<file path="config.mk">
export PLATFORM = ihp-sg13g2
export DESIGN_NAME = pll_phase_shift_responder_flat
export DESIGN_NICKNAME = d
export VERILOG_FILES = /design/src/rtl/pll_phase_shift_responder_if.sv /design/src/rtl/pll_phase_shift_responder.sv /design/src/flat_wrapper.sv
export SDC_FILE = /design/constraint.sdc
export NUM_CORES = 1
export LEC_CHECK = 0
export ABC_AREA = 1
export BUFFER_PORTS_ARGS = -buffer_cell sg13g2_buf_2
export CAP_MARGIN = 20
export CORE_ASPECT_RATIO = 0.75
export CORE_UTILIZATION = 50
export DETAILED_ROUTE_END_ITERATION = 6
export GPL_ROUTABILITY_DRIVEN = 1
export PLACE_DENSITY = 0.78
export RECOVER_POWER = 50
export SYNTH_ARGS = -nofsm -noshare
export SYNTH_HDL_FRONTEND = slang
export SYNTH_SLANG_ARGS = --single-unit
</file>
<file path="constraint.sdc">
create_clock -name clk -period 2.1 [get_ports clk]
set_input_delay 0.42 -clock clk [delete_from_list [all_inputs] [get_ports clk]]
set_output_delay 0.42 -clock clk [all_outputs]
set_load 0.1 [all_outputs]
</file>
<file path="src/rtl/pll_phase_shift_responder_if.sv">
// rtl/pll_phase_shift_responder_if.sv - PLL dynamic phase-shift handshake bundle
// master = phase-shift controller, slave = PLL responder model
interface pll_phase_shift_responder_if #(
  parameter int N_COUNTERS = 5,
  parameter int TAP_W      = 8
);
  logic                        phase_en;
  logic                        updn;
  logic [4:0]                  cntsel;
  logic                        locked;
  logic                        phase_done;
  logic [N_COUNTERS*TAP_W-1:0] taps;
  logic                        err;

  modport master (
    output phase_en, updn, cntsel,
    input  locked, phase_done, taps, err
  );

  modport slave (
    input  phase_en, updn, cntsel,
    output locked, phase_done, taps, err
  );
endinterface

</file>
<file path="src/rtl/pll_phase_shift_responder.sv">
// rtl/pll_phase_shift_responder.sv - PLL phase-shift port model: lock, busy window, per-counter taps
// Optional sticky protocol-error flag built only when PLL_RESP_ERR_EN is defined.
module pll_phase_shift_responder #(
  parameter int N_COUNTERS  = 5,
  parameter int TAP_W       = 8,
  parameter int LOCK_CYCLES = 16,
  parameter int BUSY_CYCLES = 4
) (
  input  logic                           clk,
  input  logic                           reset,
  pll_phase_shift_responder_if.slave     pif
);

  localparam int LOCK_W = $clog2(LOCK_CYCLES + 1);
  localparam int BUSY_W = $clog2(BUSY_CYCLES + 1);

  typedef enum logic [2:0] {
    LOCKING,
    IDLE,
    ARM,
    BUSY,
    RELEASE
  } state_t;

  state_t             state_q, state_d;
  logic [LOCK_W-1:0]  lock_cnt_q, lock_cnt_d;
  logic [BUSY_W-1:0]  busy_cnt_q, busy_cnt_d;
  logic [4:0]         sel_q, sel_d;
  logic               dir_q, dir_d;
  logic               en_q;
  logic               locked_q, locked_d;
  logic               done_q, done_d;
  logic [TAP_W-1:0]   tap_q [N_COUNTERS];
  logic [TAP_W-1:0]   tap_d [N_COUNTERS];

  always_ff @(posedge clk or posedge reset) begin
    if (reset) begin
      state_q    <= LOCKING;
      lock_cnt_q <= '0;
      busy_cnt_q <= '0;
      sel_q      <= '0;
      dir_q      <= 1'b0;
      en_q       <= 1'b0;
      locked_q   <= 1'b0;
      done_q     <= 1'b1;
      for (int i = 0; i < N_COUNTERS; i++) tap_q[i] <= '0;
    end else begin
      state_q    <= state_d;
      lock_cnt_q <= lock_cnt_d;
      busy_cnt_q <= busy_cnt_d;
      sel_q      <= sel_d;
      dir_q      <= dir_d;
      en_q       <= pif.phase_en;
      locked_q   <= locked_d;
      done_q     <= done_d;
      for (int i = 0; i < N_COUNTERS; i++) tap_q[i] <= tap_d[i];
    end
  end

  always_comb begin
    state_d    = state_q;
    lock_cnt_d = lock_cnt_q;
    busy_cnt_d = busy_cnt_q;
    sel_d      = sel_q;
    dir_d      = dir_q;
    locked_d   = locked_q;
    done_d     = done_q;
    for (int i = 0; i < N_COUNTERS; i++) tap_d[i] = tap_q[i];

    case (state_q)
      LOCKING: begin
        if (lock_cnt_q == LOCK_W'(LOCK_CYCLES - 1)) begin
          locked_d = 1'b1;
          state_d  = IDLE;
        end else begin
          lock_cnt_d = lock_cnt_q + LOCK_W'(1);
        end
      end
      IDLE: begin
        // Rising edge only, so a level left high after lock cannot start a shift
        if (pif.phase_en && !en_q) state_d = ARM;
      end
      ARM: begin
        if (pif.phase_en) begin
          sel_d      = pif.cntsel;
          dir_d      = pif.updn;
          busy_cnt_d = '0;
          done_d     = 1'b0;
          state_d    = BUSY;
        end else begin
          state_d = IDLE;
        end
      end
      BUSY: begin
        if (busy_cnt_q == BUSY_W'(BUSY_CYCLES - 1)) begin
          done_d  = 1'b1;
          state_d = RELEASE;
          // Out-of-range selects match no counter and leave every tap alone
          for (int i = 0; i < N_COUNTERS; i++) begin
            if (32'(sel_q) == i)
              tap_d[i] = dir_q ? tap_q[i] + TAP_W'(1) : tap_q[i] - TAP_W'(1);
          end
        end else begin
          busy_cnt_d = busy_cnt_q + BUSY_W'(1);
        end
      end
      RELEASE: begin
        if (!pif.phase_en) state_d = IDLE;
      end
      default: state_d = LOCKING;
    endcase
  end

  assign pif.locked     = locked_q;
  assign pif.phase_done = done_q;

  for (genvar g = 0; g < N_COUNTERS; g++) begin : g_taps
    assign pif.taps[g*TAP_W +: TAP_W] = tap_q[g];
  end

`ifdef PLL_RESP_ERR_EN
  logic err_q;
  logic err_set;

  always_comb begin
    err_set = 1'b0;
    case (state_q)
      LOCKING: err_set = pif.phase_en;
      ARM:     err_set = !pif.phase_en || (32'(pif.cntsel) >= N_COUNTERS);
      default: err_set = 1'b0;
    endcase
  end

  always_ff @(posedge clk or posedge reset) begin
    if (reset)        err_q <= 1'b0;
    else if (err_set) err_q <= 1'b1;
  end

  assign pif.err = err_q;
`else
  assign pif.err = 1'b0;
`endif

endmodule

</file>
<file path="src/flat_wrapper.sv">
// flat-port wrapper written by rule: the top's interface ports become plain ports
module pll_phase_shift_responder_flat 
#(
  parameter int N_COUNTERS  = 5,
  parameter int TAP_W       = 8,
  parameter int LOCK_CYCLES = 16,
  parameter int BUSY_CYCLES = 4
)
  (clk, reset, pif_phase_en, pif_updn, pif_cntsel, pif_locked, pif_phase_done, pif_taps, pif_err);
  pll_phase_shift_responder_if #(.N_COUNTERS(N_COUNTERS), .TAP_W(TAP_W)) pif_i ();
  input  logic clk;
  input  logic reset;
  input wire logic [$bits(pif_i.phase_en)-1:0] pif_phase_en;
  input wire logic [$bits(pif_i.updn)-1:0] pif_updn;
  input wire logic [$bits(pif_i.cntsel)-1:0] pif_cntsel;
  output wire logic [$bits(pif_i.locked)-1:0] pif_locked;
  output wire logic [$bits(pif_i.phase_done)-1:0] pif_phase_done;
  output wire logic [$bits(pif_i.taps)-1:0] pif_taps;
  output wire logic [$bits(pif_i.err)-1:0] pif_err;
  assign pif_i.phase_en = pif_phase_en;
  assign pif_i.updn = pif_updn;
  assign pif_i.cntsel = pif_cntsel;
  assign pif_locked = pif_i.locked;
  assign pif_phase_done = pif_i.phase_done;
  assign pif_taps = pif_i.taps;
  assign pif_err = pif_i.err;
  pll_phase_shift_responder #(.N_COUNTERS(N_COUNTERS), .TAP_W(TAP_W), .LOCK_CYCLES(LOCK_CYCLES), .BUSY_CYCLES(BUSY_CYCLES)) u_core (.clk(clk), .reset(reset), .pif(pif_i));
endmodule
</file>
==> run summary, run 1 <==
largest net degree at the start of global routing - 17
share of post-route cells with drive strength above 1 - 0.139
Iter 0 DRT Violations - 253
sequential share of the synthesized area - 0.451
post-synth top area share - 0.451
P&R area growth vs syn - 12.4%
CP Launch Type - register
final number of max-transition violations - 0
CTS clk-pin slew, worst paths - 0.03 ns
Tapcell Cnt - 0
Slew Limit Headroom - 0.833
Req. time, crit path - 2.30 ns
outcome - finished with violations
Final Instance Area - 7330 sq um
diode count - 0
VDD IR max - 6240 uV
Synth Cell Area - 6520 sq um
Leak - 362 nW
Finished Core Util - 0.590
Cell Chain, Critical Path - inv_4 > nor3_1 > inv_2 > nor2_2 > nand2_1 > inv_4 > nand2_2 > nor4_2 > buf_1 > nand2_1 > o21ai_1
R2R Setup Slk - 0.53 ns
Slowest Stage Delay on Critical Path - 0.29 ns
# resized after CTS - 0
RSZ-0062 raised after global routing - no
Final GP Congestion - 0.487
Reg-to-Reg End - u_core.pif.taps[33]$_DFFE_PP0P_
synth warn - 1
max-fanout violation count - 1
final worst path period need - 1.57 ns
hold_buf cts - 0
Layout fillers - 664
dpl cell area - 6940 sq um
Post-Route WL - 11,000 um
first-pass GRT wire length - 18,200 um
CP Class - register to register
power density over cell area - 573 nW/um^2
Routed Antenna Nets - 0
nets - 548
Die H - 134 um
Hold Violations, Final - 0
gr ovfl total - 0
DRC viols - 0
top cells by area, synth - dfrbpq_1 (45%), xnor2_1 (9.6%), nor2_1 (7.3%)
synthesized area per cell - 14.2 sq um
wire per inst - 20.3 um
Achievable Freq - 637 MHz
hold depth - 1
gr usage total - 0.0706
cells on worst reg2reg path - 11
Post-Place Worst Slack - 0.549 ns
Chip Width - 167 um
Layout Skew - 0.0104 ns
worst path arrival time - 1.78 ns
die area - 22,300 sq um
Least-Margin Pin Slew - 0.420 ns
type of the tightest min-delay check - primary input to register
period utilization - 0.748
Hold Path End - u_core.en_q$_DFF_PP0_
Root Driver - buf_4
setup TNS - 0 ns
vias in the first global route - 3,083
CTS Sinks - 60
Distinct cells, synth - 29
vias post-DR - 3,058
Starting Density - 0.525
row count - 25
CTS H-tree lvls - 4
port bufs - 50
post-route setup slack - 0.530 ns
Crit. End Element - register
post-DP HPWL - 8620 um
Mapped Nets - 468
failing checks - max-fanout violations
r2r startpoint - u_core.state_q[0]$_DFFE_PP0P_
slowest CP cell - nor4_2
first-pass iteration count of the detailed router - 4
clock latency on the worst-skew pair - 0.34 ns
Crit Path Max Fanout - 8
CTS tree - built
Longest Clk Path Bufs - 2
Hold Startpoint - pif_phase_en
Syn Inst Count - 459
total CTS buffers - 17
Core Area - 12,400 sq um
# Max-Cap Violations - 0
Non-Filler Instances - 541
via-per-instance ratio - 5.65
Synth area leader - dfrbpq_1
Placed Cells incl. Taps - 520
Top Ports - 52
postcts setup bufs - 0
Seq cells post-synth - 60
Final setup viols - 0
initial antenna violation count - 0
## Yosys cell counts, drive strengths merged
master   n
tielo    1
nand2b   9
nand2   65
nand4    5
dfrbpq  60
xnor2   43
nor2    67
o21ai   38
and3     1
a21oi   38
nor2b   11
mux2     2
inv     71
xor2     5
nor4     2
buf     14
nand3   20
nor3     7
## registers in the layout (all words and copies together), names as in the netlist
signal and count:
u_core.busy_cnt_q 3, u_core.dir_q 1, u_core.en_q 1, u_core.lock_cnt_q 5
u_core.pif.locked 1, u_core.pif.phase_done 1, u_core.pif.taps 40, u_core.sel_q 5
u_core.state_q 3
## per-layer routing
layer | up-vias | wire (um) | share of wire | GRT usage
Metal1 | 1649 | - | - | -
Metal2 | 1338 | 5890 | 0.54 | 0.184
Metal3 | 69 | 4780 | 0.44 | 0.107
Metal4 | 2 | 301 | 0.027 | 0.00168
Metal5 | - | 3 | 0.00027 | 0
## area by class of cell
type	instances	area, sq um	share of cell area
Tie cell	1	7.26	0.000990
Timing Repair Buffer	75	624	0.0852
Inverter	71	408	0.0557
Clock buffer	17	392	0.0535
Clock inverter	4	21.8	0.00297
Multi-Input combinational cell	313	2940	0.401
Sequential cell	60	2940	0.401
## stage by stage
stage               total power, mW  hold slack [ns]
finish                         4.20            0.207
global route                   4.42            0.185
CTS                            4.23            0.189
detailed placement             3.31            0.275
global placement               3.25            0.268
floorplan                      3.11            0.260
## report_power, final
group          internal [mW]  switching [mW]
clock network          0.579           0.329
logic                  0.433           0.932
registers               1.81           0.117
## kinds of logic after synthesis
| logic type | Yosys count | share of synthesized area |
|---|---|---|
| AOI/OAI and AO/OA | 76 | 0.107 |
| DFF | 60 | 0.451 |
| and+or+nand+nor | 187 | 0.232 |
| xor gates and xnor gates | 48 | 0.107 |
| muxes | 2 | 0.00556 |
| buffers and inverters | 85 | 0.0965 |
| other | 1 | 0.00111 |
## cells in the final DEF (no fill, tap or decap), types with 5 or more instances in the layout
| cell type | instances |
|---|---|
| inv_1 | 69 |
| a21oi_1 | 36 |
| nand4_1 | 5 |
| xor2_1 | 5 |
| nand2_1 | 64 |
| xnor2_1 | 43 |
| dfrbpq_1 | 60 |
| buf_1 | 31 |
| nor3_1 | 7 |
| buf_8 | 16 |
| o21ai_1 | 38 |
| nor2_1 | 66 |
| nand2b_1 | 9 |
| nand3_1 | 20 |
| nor2b_1 | 8 |
| buf_2 | 44 |
## worst max-delay path by stage
stage	start	to	slack, ns	cells after the start
global placement	u_core.dir_q$_DFFE_PP0P_	u_core.pif.taps[38]$_DFFE_PP0P_	0.64	11
detailed placement	u_core.dir_q$_DFFE_PP0P_	u_core.pif.taps[38]$_DFFE_PP0P_	0.55	11
CTS	u_core.dir_q$_DFFE_PP0P_	u_core.pif.taps[38]$_DFFE_PP0P_	0.54	11
finish	u_core.state_q[0]$_DFFE_PP0P_	u_core.pif.taps[33]$_DFFE_PP0P_	0.53	11
floorplan	reset	u_core.busy_cnt_q[0]$_DFFE_PP0P_	0.42	1
global route	u_core.state_q[0]$_DFFE_PP0P_	u_core.pif.taps[36]$_DFFE_PP0P_	0.35	11
## critical path, delay by kind of cell (launching register included)
family / cells / cell delay [ns]
DFF: 1 / 0.24
AOI/OAI and AO/OA: 1 / 0.05
buffers and inverters: 4 / 0.38
and+or+nand+nor: 6 / 0.76
(Power assumes the default switching activity.)
==> run 2: changes to the inputs <==
==> constraint.sdc (replaced) <==
create_clock -name clk -period 1.64 [get_ports clk]
set_input_delay 0.328 -clock clk [delete_from_list [all_inputs] [get_ports clk]]
set_output_delay 0.328 -clock clk [all_outputs]
set_load 0.1 [all_outputs]
==> run 2 against run 1 <==
Net effect: via count shrank 1.6%; non-clock buffer count rose by 6; combinational power grew 29%; clock power increased by 26%; register-to-register slack got worse by 0.35 ns; critical path depth stayed put; global-route usage shrank 0.067 points; clock skew decreased by 0.0026 ns; critical endpoint is now u_core.pif.taps[23]$_DFFE_PP0P_; clock-buffer cell count unchanged; the flow still finishes with violations (max-fanout violations); critical path type unchanged.
==> run summary, run 2 (same netlist as run 1, synthesis figures left out) <==
Root Driver - buf_4 (unchanged)
vias post-DR - 3,009 (was 3,058)
max-fanout violation count - 1 (unchanged)
die area - 22,300 sq um (unchanged)
via-per-instance ratio - 5.50 (was 5.65)
Post-Route WL - 10,900 um (was 11,000 um)
final worst path period need - 1.46 ns (was 1.57 ns)
type of the tightest min-delay check - primary input to register (unchanged)
CTS clk-pin slew, worst paths - 0.03 ns (about the same)
Final GP Congestion - 0.490 (was 0.487)
Combinational Power Share - 0.328 (was 0.325)
postcts setup bufs - 0 (unchanged)
Top Ports - 52 (unchanged)
critical path's top delay family - simple AND/OR/NAND/NOR gates (unchanged)
Iter 0 DRT Violations - 146 (was 253)
Leak - 348 nW (was 362 nW)
total CTS buffers - 17 (unchanged)
setup TNS - 0 ns (unchanged)
Non-Filler Instances - 547 (was 541)
switch share - 0.326 (was 0.328)
Longest Clk Path Bufs - 2 (unchanged)
wire per inst - 19.9 um (was 20.3 um)
period utilization - 0.892 (was 0.748)
most common cell after layout, fill and taps aside - inv_1 (unchanged)
initial antenna violation count - 0 (unchanged)
Slowest Stage Delay on Critical Path - 0.25 ns (was 0.29 ns)
power density over cell area - 728 nW/um^2 (was 573 nW/um^2)
DRC viols - 0 (unchanged)
largest net degree at the start of global routing - 17 (unchanged)
vias in the first global route - 3,097 (was 3,083)
Routed Antenna Nets - 0 (unchanged)
failing checks - max-fanout violations (unchanged)
CTS Sinks - 60 (unchanged)
Layout Skew - 0.00771 ns (was 0.0104 ns)
CTS H-tree lvls - 4 (unchanged)
CTS tree - built (unchanged)
P&R area growth vs syn - 13.1% (was 12.4%)
gr ovfl total - 0 (unchanged)
post-DP HPWL - 8780 um (was 8620 um)
final number of max-transition violations - 0 (unchanged)
first-pass iteration count of the detailed router - 4 (unchanged)
most frequent cells in the layout - inv_1 (69), nor2_1 (66), nand2_1 (64), dfrbpq_1 (60), xnor2_1 (43) (was inv_1 (69), nor2_1 (66), nand2_1 (64), dfrbpq_1 (60), buf_2 (44))
first-pass GRT wire length - 17,900 um (was 18,200 um)
Core Area - 12,400 sq um (unchanged)
outcome - finished with violations (unchanged)
most used cell, CP - nand2_1
Cell Chain, Critical Path - buf_1 > buf_1 > nor2_1 > nor2_1 > nand4_1 > nand2_1 > nand3_1 > nand2_1 > nand2_1 > nand3_1 > nand2_1 (was inv_4 > nor3_1 > inv_2 > nor2_2 > nand2_1 > inv_4 > nand2_2 > nor4_2 > buf_1 > nand2_1 > o21ai_1)
worst path arrival time - 1.68 ns (was 1.78 ns)
Final Instance Area - 7380 sq um (was 7330 sq um)
clock latency on the worst-skew pair - 0.33 ns (was 0.34 ns)
CP Launch Type - register (unchanged)
RSZ-0062 raised after global routing - no (unchanged)
Starting Density - 0.525 (unchanged)
Final setup viols - 0 (unchanged)
max reg flops - 40 (unchanged)
Tapcell Cnt - 0 (unchanged)
Power, Total - 5.37 mW (was 4.20 mW)
VDD IR max - 11,000 uV (was 6240 uV)
Chip Width - 167 um (unchanged)
Placed Cells incl. Taps - 526 (was 520)
Crit. End Element - register (unchanged)
Layout fillers - 705 (was 664)
Achievable Freq - 683 MHz (was 637 MHz)
share of post-route cells with drive strength above 1 - 0.135 (was 0.139)
clock share of power - 0.212 (was 0.216)
Least-Margin Pin Slew - 0.428 ns (was 0.420 ns)
diode count - 0 (unchanged)
Pint - 3.62 mW (was 2.82 mW)
port bufs - 50 (unchanged)
row count - 25 (unchanged)
Die H - 134 um (unchanged)
hold_buf cts - 0 (unchanged)
sw power - 1.75 mW (was 1.38 mW)
dpl cell area - 6980 sq um (was 6940 sq um)
gr usage total - 0.0699 (was 0.0706)
slowest CP cell - dfrbpq_1 (was nor4_2)
Crit Path Max Fanout - 8 (unchanged)
Req. time, crit path - 1.85 ns (was 2.30 ns)
# resized after CTS - 0 (unchanged)
Reg power frac - 0.460 (was 0.459)
# Max-Cap Violations - 0 (unchanged)
CP Buf/Inv Count - 2 (was 4)
CP Class - register to register (unchanged)
nets - 554 (was 548)
Hold Violations, Final - 0 (unchanged)
Slew Limit Headroom - 0.829 (was 0.833)
run 2: changes by cell type in the layout (fill, tap and decap cells not counted), sizes merged:
| cell | delta |
|---|---|
| buf | +6 |
run 2: through the flow:
stage                     utilization  setup slack [ns]  hold WS, ns
after floorplan                     -            0.0515        0.260
after global placement          0.562             0.281        0.270
after detailed placement        0.562             0.208        0.276
after CTS                       0.595             0.181       0.0981
after global routing            0.593            0.0108        0.104
final                           0.593             0.177        0.127
run 2: path summary, 6_finish.rpt:
kind	slack, ns	startpoint	cells past startpoint	end
worst max-delay path	0.18	u_core.dir_q$_DFFE_PP0P_	11	u_core.pif.taps[23]$_DFFE_PP0P_
worst min-delay path	0.13	pif_phase_en	1	u_core.en_q$_DFF_PP0_
worst max register to register	0.18	u_core.dir_q$_DFFE_PP0P_	11	u_core.pif.taps[23]$_DFFE_PP0P_
worst min register to register	0.28	u_core.lock_cnt_q[3]$_DFFE_PP0P_	1	u_core.lock_cnt_q[3]$_DFFE_PP0P_
max in group asynchronous	0.85	reset	4	u_core.pif.taps[39]$_DFFE_PP0P_
min in group asynchronous	0.51	reset	3	u_core.pif.taps[21]$_DFFE_PP0P_
run 2: routing by layer:
layer	part of all wire	wire (um)	GRT usage
Metal5	0.0018	20	0
Metal4	0.0093	101	0
Metal3	0.45	4860	0.112
Metal2	0.54	5920	0.175
run 2: power groups by stage:
stage               clock, mW  combinational (mW)  sequential, mW
floorplan                   0                1.12            2.85
global placement            0                1.71            2.48
detailed placement          0                1.77            2.49
CTS                      1.17                1.77            2.47
global route             1.22                1.94            2.50
finish                   1.14                1.76            2.47
run 2: final cells by class:
cell class / count / area (sq um) / share of cell area
Multi-Input combinational cell: 313 / 2940 / 0.399
Sequential cell: 60 / 2940 / 0.399
Timing Repair Buffer: 81 / 664 / 0.0900
Inverter: 71 / 408 / 0.0554
Clock buffer: 17 / 392 / 0.0531
Clock inverter: 4 / 21.8 / 0.00295
Tie cell: 1 / 7.26 / 0.000984
